### src/rtl/uram_stream_reader.sv
// Burst reader for a single-port URAM with one-cycle registered read latency.
// Streams the requested words in order on a valid/ready interface through a 2-entry FIFO.
module uram_stream_reader #(
  parameter int unsigned ADDR_LEN = 9,
  parameter int unsigned DATA_LEN = 72
) (
  input  logic                clk,
  input  logic                rst_n,
  input  logic                start,
  input  logic [ADDR_LEN-1:0] start_addr,
  input  logic [ADDR_LEN:0]   count,
  output logic                busy,
  output logic                done,
  output logic                mem_we,
  output logic [DATA_LEN-1:0] mem_din,
  output logic [ADDR_LEN-1:0] mem_addr,
  input  logic [DATA_LEN-1:0] mem_dout,
  output logic                out_valid,
  input  logic                out_ready,
  output logic [DATA_LEN-1:0] out_data
);

  localparam int unsigned CNT_W  = ADDR_LEN + 1;
  localparam int unsigned FILL_W = 2;

  typedef enum logic {IDLE, RUN} state_t;

  state_t              state, state_n;
  logic [ADDR_LEN-1:0] cur_addr, cur_addr_n, mem_addr_n;
  logic [CNT_W-1:0]    remaining, remaining_n;
  logic                addr_new, addr_new_n;
  logic                dout_pend, dout_pend_n;
  logic [FILL_W-1:0]   fill, fill_n, fill_after_pop;
  logic [DATA_LEN-1:0] tail, tail_n, head_n;
  logic                out_valid_n, busy_n, done_n;
  logic                pop, cap, issue;

  assign mem_we  = 1'b0;
  assign mem_din = '0;

  // addr_new: mem_addr changed at the last edge, its word appears on mem_dout next cycle.
  // dout_pend: mem_dout holds an uncaptured word; it stays put while mem_addr is not advanced,
  // so it acts as a third credit and lets the loop sustain one word per cycle.
  always_comb begin
    state_n     = state;
    cur_addr_n  = cur_addr;
    mem_addr_n  = mem_addr;
    remaining_n = remaining;
    busy_n      = busy;
    done_n      = 1'b0;
    issue       = 1'b0;

    pop            = out_valid & out_ready;
    cap            = dout_pend & ((fill != FILL_W'(2)) | pop);
    fill_after_pop = fill - FILL_W'(pop);
    head_n         = pop ? tail : out_data;
    tail_n         = tail;
    if (cap) begin
      if (fill_after_pop == FILL_W'(0)) head_n = mem_dout;
      else                              tail_n = mem_dout;
    end
    fill_n      = fill_after_pop + FILL_W'(cap);
    dout_pend_n = addr_new | (dout_pend & ~cap);

    case (state)
      IDLE: begin
        if (start) begin
          if (count == CNT_W'(0)) begin
            done_n = 1'b1;
          end else begin
            issue       = 1'b1;
            state_n     = RUN;
            busy_n      = 1'b1;
            mem_addr_n  = start_addr;
            cur_addr_n  = start_addr + ADDR_LEN'(1);
            remaining_n = count - CNT_W'(1);
          end
        end
      end
      RUN: begin
        if (remaining != CNT_W'(0) && (3'(fill_n) + 3'(dout_pend_n)) < 3'd3) begin
          issue       = 1'b1;
          mem_addr_n  = cur_addr;
          cur_addr_n  = cur_addr + ADDR_LEN'(1);
          remaining_n = remaining - CNT_W'(1);
        end else if (remaining == CNT_W'(0) && !dout_pend_n && fill_n == FILL_W'(0)) begin
          done_n  = 1'b1;
          busy_n  = 1'b0;
          state_n = IDLE;
        end
      end
      default: state_n = IDLE;
    endcase

    addr_new_n  = issue;
    out_valid_n = (fill_n != FILL_W'(0));
  end

  always_ff @(posedge clk or negedge rst_n) begin
    if (!rst_n) begin
      state     <= IDLE;
      cur_addr  <= '0;
      mem_addr  <= '0;
      remaining <= '0;
      addr_new  <= 1'b0;
      dout_pend <= 1'b0;
      fill      <= '0;
      out_data  <= '0;
      tail      <= '0;
      out_valid <= 1'b0;
      busy      <= 1'b0;
      done      <= 1'b0;
    end else begin
      state     <= state_n;
      cur_addr  <= cur_addr_n;
      mem_addr  <= mem_addr_n;
      remaining <= remaining_n;
      addr_new  <= addr_new_n;
      dout_pend <= dout_pend_n;
      fill      <= fill_n;
      out_data  <= head_n;
      tail      <= tail_n;
      out_valid <= out_valid_n;
      busy      <= busy_n;
      done      <= done_n;
    end
  end

endmodule
### config.mk
export PLATFORM = asap7
export DESIGN_NAME = uram_stream_reader
export DESIGN_NICKNAME = d
export VERILOG_FILES = /design/src/rtl/uram_stream_reader.sv
export SDC_FILE = /design/constraint.sdc
export NUM_CORES = 1
export LEC_CHECK = 0
export BUFFER_PORTS_ARGS = -buffer_cell BUFx2_ASAP7_75t_R
export CAP_MARGIN = 10
export CORE_UTILIZATION = 45
export CORNER = TC
export DETAILED_ROUTE_END_ITERATION = 16
export PLACE_DENSITY = 0.69
export SLEW_MARGIN = 25
export SYNTH_ARGS = -nofsm -noshare
export SYNTH_HDL_FRONTEND = slang
export SYNTH_SLANG_ARGS = --single-unit
### constraint.sdc
# times in ps, capacitances in fF
create_clock -name clk -period 290 [get_ports clk]
set_input_delay 43.5 -clock clk [delete_from_list [all_inputs] [get_ports clk]]
set_output_delay 43.5 -clock clk [all_outputs]
set_load 5 [all_outputs]
# [Word-level counts from Yosys, hierarchy flattened]
# Cells that the tools add are included.
# Widths: inputs -> output; s select.
[word_totals] register_bits=180 input_bits=95 output_inout_bits=157 word_cells=79
[classes] addsub=7 magnitude_cmp=1 eq_ne=6 mux=32 n_bitwise=8 n_reduce_logical=13
[ops] operator="$mux 72" n=3
[ops] operator="$mux 9" n=6
[ops] operator="$pmux 9 s2" n=2
[ops] operator="$mux 10" n=3
[ops] operator="$logic_not 10->1" n=2
[ops] operator="$pmux 10 s2" n=1
[ops] operator="$sub 10x1->10 const B" n=2
[ops] operator="$add 9x1->9 const B" n=2
[ops] operator="$mux 1" n=13
[ops] operator="$reduce_bool 10->1" n=1
[ops] operator="$ne 2x2->1 const B" n=4
[ops] operator="$pmux 1 s2" n=4
[ops] operator="$logic_not 2->1" n=2
[ops] operator="$ne 2x1->1 const B" n=2
[ops] operator="$reduce_and 4->1" n=1
[ops] operator="$add 2x1->3" n=1
[ops] operator="$and 1x1->1" n=3
[ops] operator="$logic_and 1x1->1" n=3
[ops] operator="$lt 3x2->1 const B" n=1
[ops] operator="$not 1->1" n=3
[ops] operator="$reduce_and 3->1" n=1
[ops] operator="$add 2x1->2" n=1
[ops] operator="$or 1x1->1" n=2
[ops] operator="$reduce_and 2->1" n=1
[ops] operator="3 further kinds" n=3

# [Logic depth before layout (Yosys ltp)]
[depth] word_depth=12 depth_mapped=10 mapped_depth_nobuf=6

# [Worst setup path after synthesis]
# Ideal clock, no wire load.
[synth_timing] path_kind="reg2reg" from="reg out_valid" to="reg out_data[0]" setup_time_ps=19.0 t_arrival_ps=301.7 t_required_ps=271.0 slack_ps=-30.7 stages_incl_launch_ff=9 n_path_buf=3 period_less_slack_ps=320.7 path_cell_list="DFFASRHQNx1 INVx2 AND2x2 XNOR2x2 AND3x1 BUFx2 BUFx2 BUFx3 AO21x1"
[synth_between] elab_chain_len=5
[synth_rtl] item="from (decl)" line="18" source="output logic out_valid,"
[synth_rtl] item="from (signal assigned)" line="123" source="out_valid <= out_valid_n;"
[synth_rtl] item="$and 1x1->1 (*)" line="53" source="pop = out_valid & out_ready;"
[synth_rtl] item="$sub 2x1->2" line="55" source="fill_after_pop = fill - FILL_W'(pop);"
[synth_rtl] item="$logic_not 2->1" line="59" source="if (fill_after_pop == FILL_W'(0)) head_n = mem_dout;"
[synth_rtl] item="$mux 72" line="59"
[synth_rtl] item="$mux 72 (*)" line="58" source="if (cap) begin"
[synth_rtl] item="to (signal assigned)" line="121" source="out_data <= head_n;"
[synth_rtl] item="to (decl)" line="20" source="output logic [DATA_LEN-1:0] out_data"
# Mark *: on every way between the ends. The rest lies on a longest branch, timed or not.
# A chain may end at the register's enable or synchronous reset.

# [Worst setup path after layout]
[layout_timing] from="reg out_valid" to="reg tail[29]"
[layout_between] elab_chain_len=5
[layout_rtl] item="$and 1x1->1 (*)" line="53"
[layout_rtl] item="$sub 2x1->2" line="55"
[layout_rtl] item="$logic_not 2->1" line="59"
[layout_rtl] item="$not 1->1 (no source line)"
[layout_rtl] item="$reduce_and 2->1 (no source line) (*)"
[layout_rtl] item="to (signal assigned)" line="122" source="tail <= tail_n;"
[layout_rtl] item="to (decl)" line="34" source="logic [DATA_LEN-1:0] tail, tail_n, head_n;"
# Marked as above.

==> impl_summary.md <==
Global route
The via count of the first global-routing pass was 10,320. The all-layer global routing usage is 9.55%. The first-pass GRT wire length is approximately 4900 um.

After global routing the overflow that remains totals 0. The maximum number of pins on one net before global-route repair is 74.

Synth
The share of the Yosys chip area taken by registers is roughly 47%. Sorting the synthesized cells by area gives the leading types as DFFASRHQNx1_ASAP7_75t_R 47%, AO21x1_ASAP7_75t_R 9.8%, AOI211x1_ASAP7_75t_R 8.7%. A synthesized cell averages between 0.1 and 0.15 um2. The cell area after technology mapping is 144 um2. In the post-synthesis netlist, the cell with the most instances is DFFASRHQNx1_ASAP7_75t_R.

The library cell with the largest summed area after synthesis is DFFASRHQNx1_ASAP7_75t_R. The synthesized design devotes to its leading area cell type 47.3% of total area. In the synthesized netlist the async set-or-reset flop fraction comes to between 90% and 100%. The synthesized instance count is ~1,000. Among all flip-flop cells after synthesis, the most frequent one is DFFASRHQNx1_ASAP7_75t_R. The commonest cells after synthesis are 180 x DFFASRHQNx1_ASAP7_75t_R, 162 x AO21x1_ASAP7_75t_R, 125 x BUFx2_ASAP7_75t_R. Synthesis instantiated 39 different standard cells from the library.

For this run, the number of Yosys warnings is 1. The flip-flop and latch count after synthesis is 180.

Worst hold path
In this run the worst hold path is classified as in -> reg.

Finish
For this run, the number of standard cells in the final layout without fillers is approximately 1,700. The filler cells instantiated in the layout total approximately 1,600. After routing the design area is just under 200 um2.

The repair_antennas step left the layout with diodes totalling 0. Of the cells placed in the final design, the portion with a size suffix greater than 1 is between 30% and 40%. The net total in the final layout is 1,676. The layout overhead on the synthesized area is 34.9%.

The final core utilization is ~62%. The multi-input combinational cell area is around 61 um2. The sequential cells in the finished layout cover a total of ~68 um2.

Worst setup path
Along the worst path, the maximum fanout reaches 15. STA classifies the critical path startpoint as a register. The buffering stage count on the worst path with inverters included is 3. The arrival time at the worst endpoint is between 300 and 400 ps. The delay of the slowest critical-path stage is approximately 76 ps. Data on the critical path is required at its endpoint by between 300 and 400 ps. The signal on the critical path passes through INVx3, NAND2x1, OR3x1, OA211x2, BUFx6f, BUFx12f, NOR2x1, AO21x1. Grouping stages by cell kind, the critical path spends the most delay in flip-flops. The worst setup path is captured at a register. The critical path's slowest cell is DFFASRHQNx1_ASAP7_75t_R. The critical path class is reg -> reg.

Status
The checks that failed: negative setup slack. The run finished, with violations left.

STA
For the finished layout, the period the worst path requires is about 310 ps. The worst slew slack as a fraction of its limit is between 60% and 70%. The maximum clock frequency is roughly 3300 MHz. Setup repair after global routing could not meet its margin everywhere. The max-slew violation total from the final report is 0. The share of the cycle needed by the critical path after routing is 105%.

The setup clock skew after layout is 6.61 ps. The final number of setup-violating endpoints is around 150. The post-layout worst setup margin is -15.5 ps.

The number of hold violations in the final report is 0. The transition at the pin with the smallest max-transition slack is 124 ps. Hold is met by ~7 ps.

Die
The area of the core is roughly 310 um2. From left edge to right edge, the die measures about 20 um. The die outline area is between 300 and 400 um2.

The floorplan has 65 rows. The total I/O pin count is between 200 and 300. The initial standard-cell utilization of the core is between 40% and 50%. The die is roughly 20 um tall.

Clock network
The number of CTS-inserted buffers is 17. The tree is rooted in a BUFx4_ASAP7_75t_R. No sink is reached through more buffers than the 2 on the longest clock path. The clock net in this run drives a total of between 150 and 200 sinks. The clock transition at the register clock pins on the worst setup and hold paths after CTS is roughly 18 ps. The number of H-tree levels is 4. TritonCTS built the clock tree. The later pin in the worst-skew pair is clocked with a latency of 88 ps.

Place
Routability-driven placement finished with a final weighted congestion of 0.554. In this run, placement finished with an instance count of 1,506. The post-detailed-placement half-perimeter wirelength is about 2100 um. The number of input and output port buffers inserted is about 180. The placed instances occupy a cell area of 171 um2. Before CTS, the worst setup slack after placement is -28.1 ps.

Detailed routing
The antenna violation net count after detailed routing is 0. Dividing the detail-routed wire length by the instance count gives about 1.8 um. The DRC marker count from the first detailed-route iteration is ~210. The number of vias in the routed layout is between 10,000 and 15,000.

The first detailed-routing pass took 4 iterations. The final wirelength is approximately 3200 um. The number of remaining DRC errors is 0. Dividing the detail-routed via count by the number of cells gives 6.31.

Power and ir drop
Summed over all cells, the static leakage comes to 136 nW. The maximum vdd drop is between 8000 and 9000 uV. The power density of the placed cells is 27,000 nW/um2.

Flow run
Max-cap violations in this run came to 0.
-- stage by stage --
stage	TNS (ps)	power (mW)
floorplan	-491	3.83
global placement	-823	4.30
detailed placement	-1399	4.33
CTS	-765	5.11
global route	-2352	5.43
finish	-1076	5.25
-- worst reg2reg max path, stage delays in order (launching register included) --
cell and delay [ps]:
DFFASRHQNx1_ASAP7_75t_R 76, INVx3_ASAP7_75t_R 21, NAND2x1_ASAP7_75t_R 16, OR3x1_ASAP7_75t_R 30
OA211x2_ASAP7_75t_R 48, BUFx6f_ASAP7_75t_R 29, BUFx12f_ASAP7_75t_R 22, NOR2x1_ASAP7_75t_R 24
AO21x1_ASAP7_75t_R 19
-- metal layers --
layer | vias up | GRT usage [%] | wire (um) | part of all wire (%)
M7 | - | 0 | 0 | 0
M6 | 0 | 0 | 0 | 0
M5 | 0 | 2.70 | 143 | 4.5
M4 | 151 | 2.98 | 357 | 11
M3 | 684 | 19.3 | 1550 | 49
M2 | 5876 | 21.8 | 1110 | 35
M1 | 4147 | - | - | -
-- cell families (layout without fill, tap and decap cells) --
| logic type | count (synthesis) | count (layout) | synth area share [%] |
|---|---|---|---|
| AO/OA/AOI/OAI | 302 | 302 | 24.6 |
| XOR/XNOR | 12 | 12 | 1.34 |
| other | 2 | 253 | 0.0607 |
| buffers and inverters | 249 | 592 | 10.8 |
| AND/OR/NAND/NOR | 253 | 253 | 15.9 |
| flip-flops | 180 | 180 | 47.3 |
-- registers in the layout, summed over array words and instances (netlist names) --
| signal | count |
|---|---|
| dout_pend | 1 |
| addr_new | 1 |
| busy | 1 |
| state | 1 |
| tail | 72 |
| remaining | 10 |
| out_data | 72 |
| done | 1 |
| cur_addr | 9 |
| out_valid | 1 |
| mem_addr | 9 |
| fill | 2 |
-- cell type report --
cell class	count	share of cell area, %
Tap cell	130	1.95
Sequential cell	180	35.1
Inverter	109	2.48
Clock inverter	8	0.615
Tie cell	253	5.69
Clock buffer	22	2.23
Timing Repair Buffer	453	20.7
Multi-Input combinational cell	567	31.3
-- layout by cell type, fill, tap and decap left out, types with 4 or more instances in the layout --
| cell type | synthesis | layout |
|---|---|---|
| OR2x2_ASAP7_75t_R | 9 | 9 |
| AND4x1_ASAP7_75t_R | 12 | 12 |
| AO221x1_ASAP7_75t_R | 5 | 5 |
| AOI21x1_ASAP7_75t_R | 11 | 11 |
| INVx1_ASAP7_75t_R | 108 | 107 |
| INVx3_ASAP7_75t_R | 0 | 4 |
| AND3x1_ASAP7_75t_R | 21 | 18 |
| BUFx10_ASAP7_75t_R | 0 | 20 |
| NAND2x1_ASAP7_75t_R | 29 | 27 |
| AOI22x1_ASAP7_75t_R | 8 | 8 |
| OAI21x1_ASAP7_75t_R | 10 | 10 |
| NOR2x1_ASAP7_75t_R | 80 | 79 |
| BUFx3_ASAP7_75t_R | 12 | 67 |
| BUFx2_ASAP7_75t_R | 125 | 333 |
| XNOR2x2_ASAP7_75t_R | 9 | 9 |
| OR3x1_ASAP7_75t_R | 10 | 10 |
| BUFx12f_ASAP7_75t_R | 1 | 14 |
| TIEHIx1_ASAP7_75t_R | 1 | 180 |
| OA21x2_ASAP7_75t_R | 16 | 16 |
| AO22x2_ASAP7_75t_R | 4 | 7 |
| TIELOx1_ASAP7_75t_R | 1 | 73 |
| AO21x1_ASAP7_75t_R | 162 | 162 |
| AO22x1_ASAP7_75t_R | 7 | 4 |
| AOI211x1_ASAP7_75t_R | 72 | 72 |
| DFFASRHQNx1_ASAP7_75t_R | 180 | 180 |
| AND2x2_ASAP7_75t_R | 82 | 82 |
| BUFx6f_ASAP7_75t_R | 2 | 28 |
-- repair_timing --
action                                 4_1_cts  5_1_grt
hold buffers                               154        2
setup endpoints to repair                  163      170
cloned                                       5        5
pin swaps                                    5        6
setup buffers                               11        7
endpoints found under the hold margin      199        2
gates resized for setup                     36       13
-- where the power goes --
part           switching, mW  internal, mW
clock network          0.280         0.323
logic                   1.57          1.51
registers              0.252          1.31
total                   2.10          3.15
-- path summary, 6_finish.rpt --
kind / from / endpoint / slack (ps) / cells past startpoint
max in group asynchronous: rst_n / tail[4] / 179 / 6
min: start_addr[5] / mem_addr[5] / 7 / 4
max: out_valid / tail[29] / -15 / 8
min reg2reg: mem_addr[0] / mem_addr[0] / 57 / 1
min in group asynchronous: rst_n / out_data[7] / 15 / 4
max reg2reg: out_valid / tail[29] / -15 / 8
No activity file was read; power rests on OpenSTA's default activity.
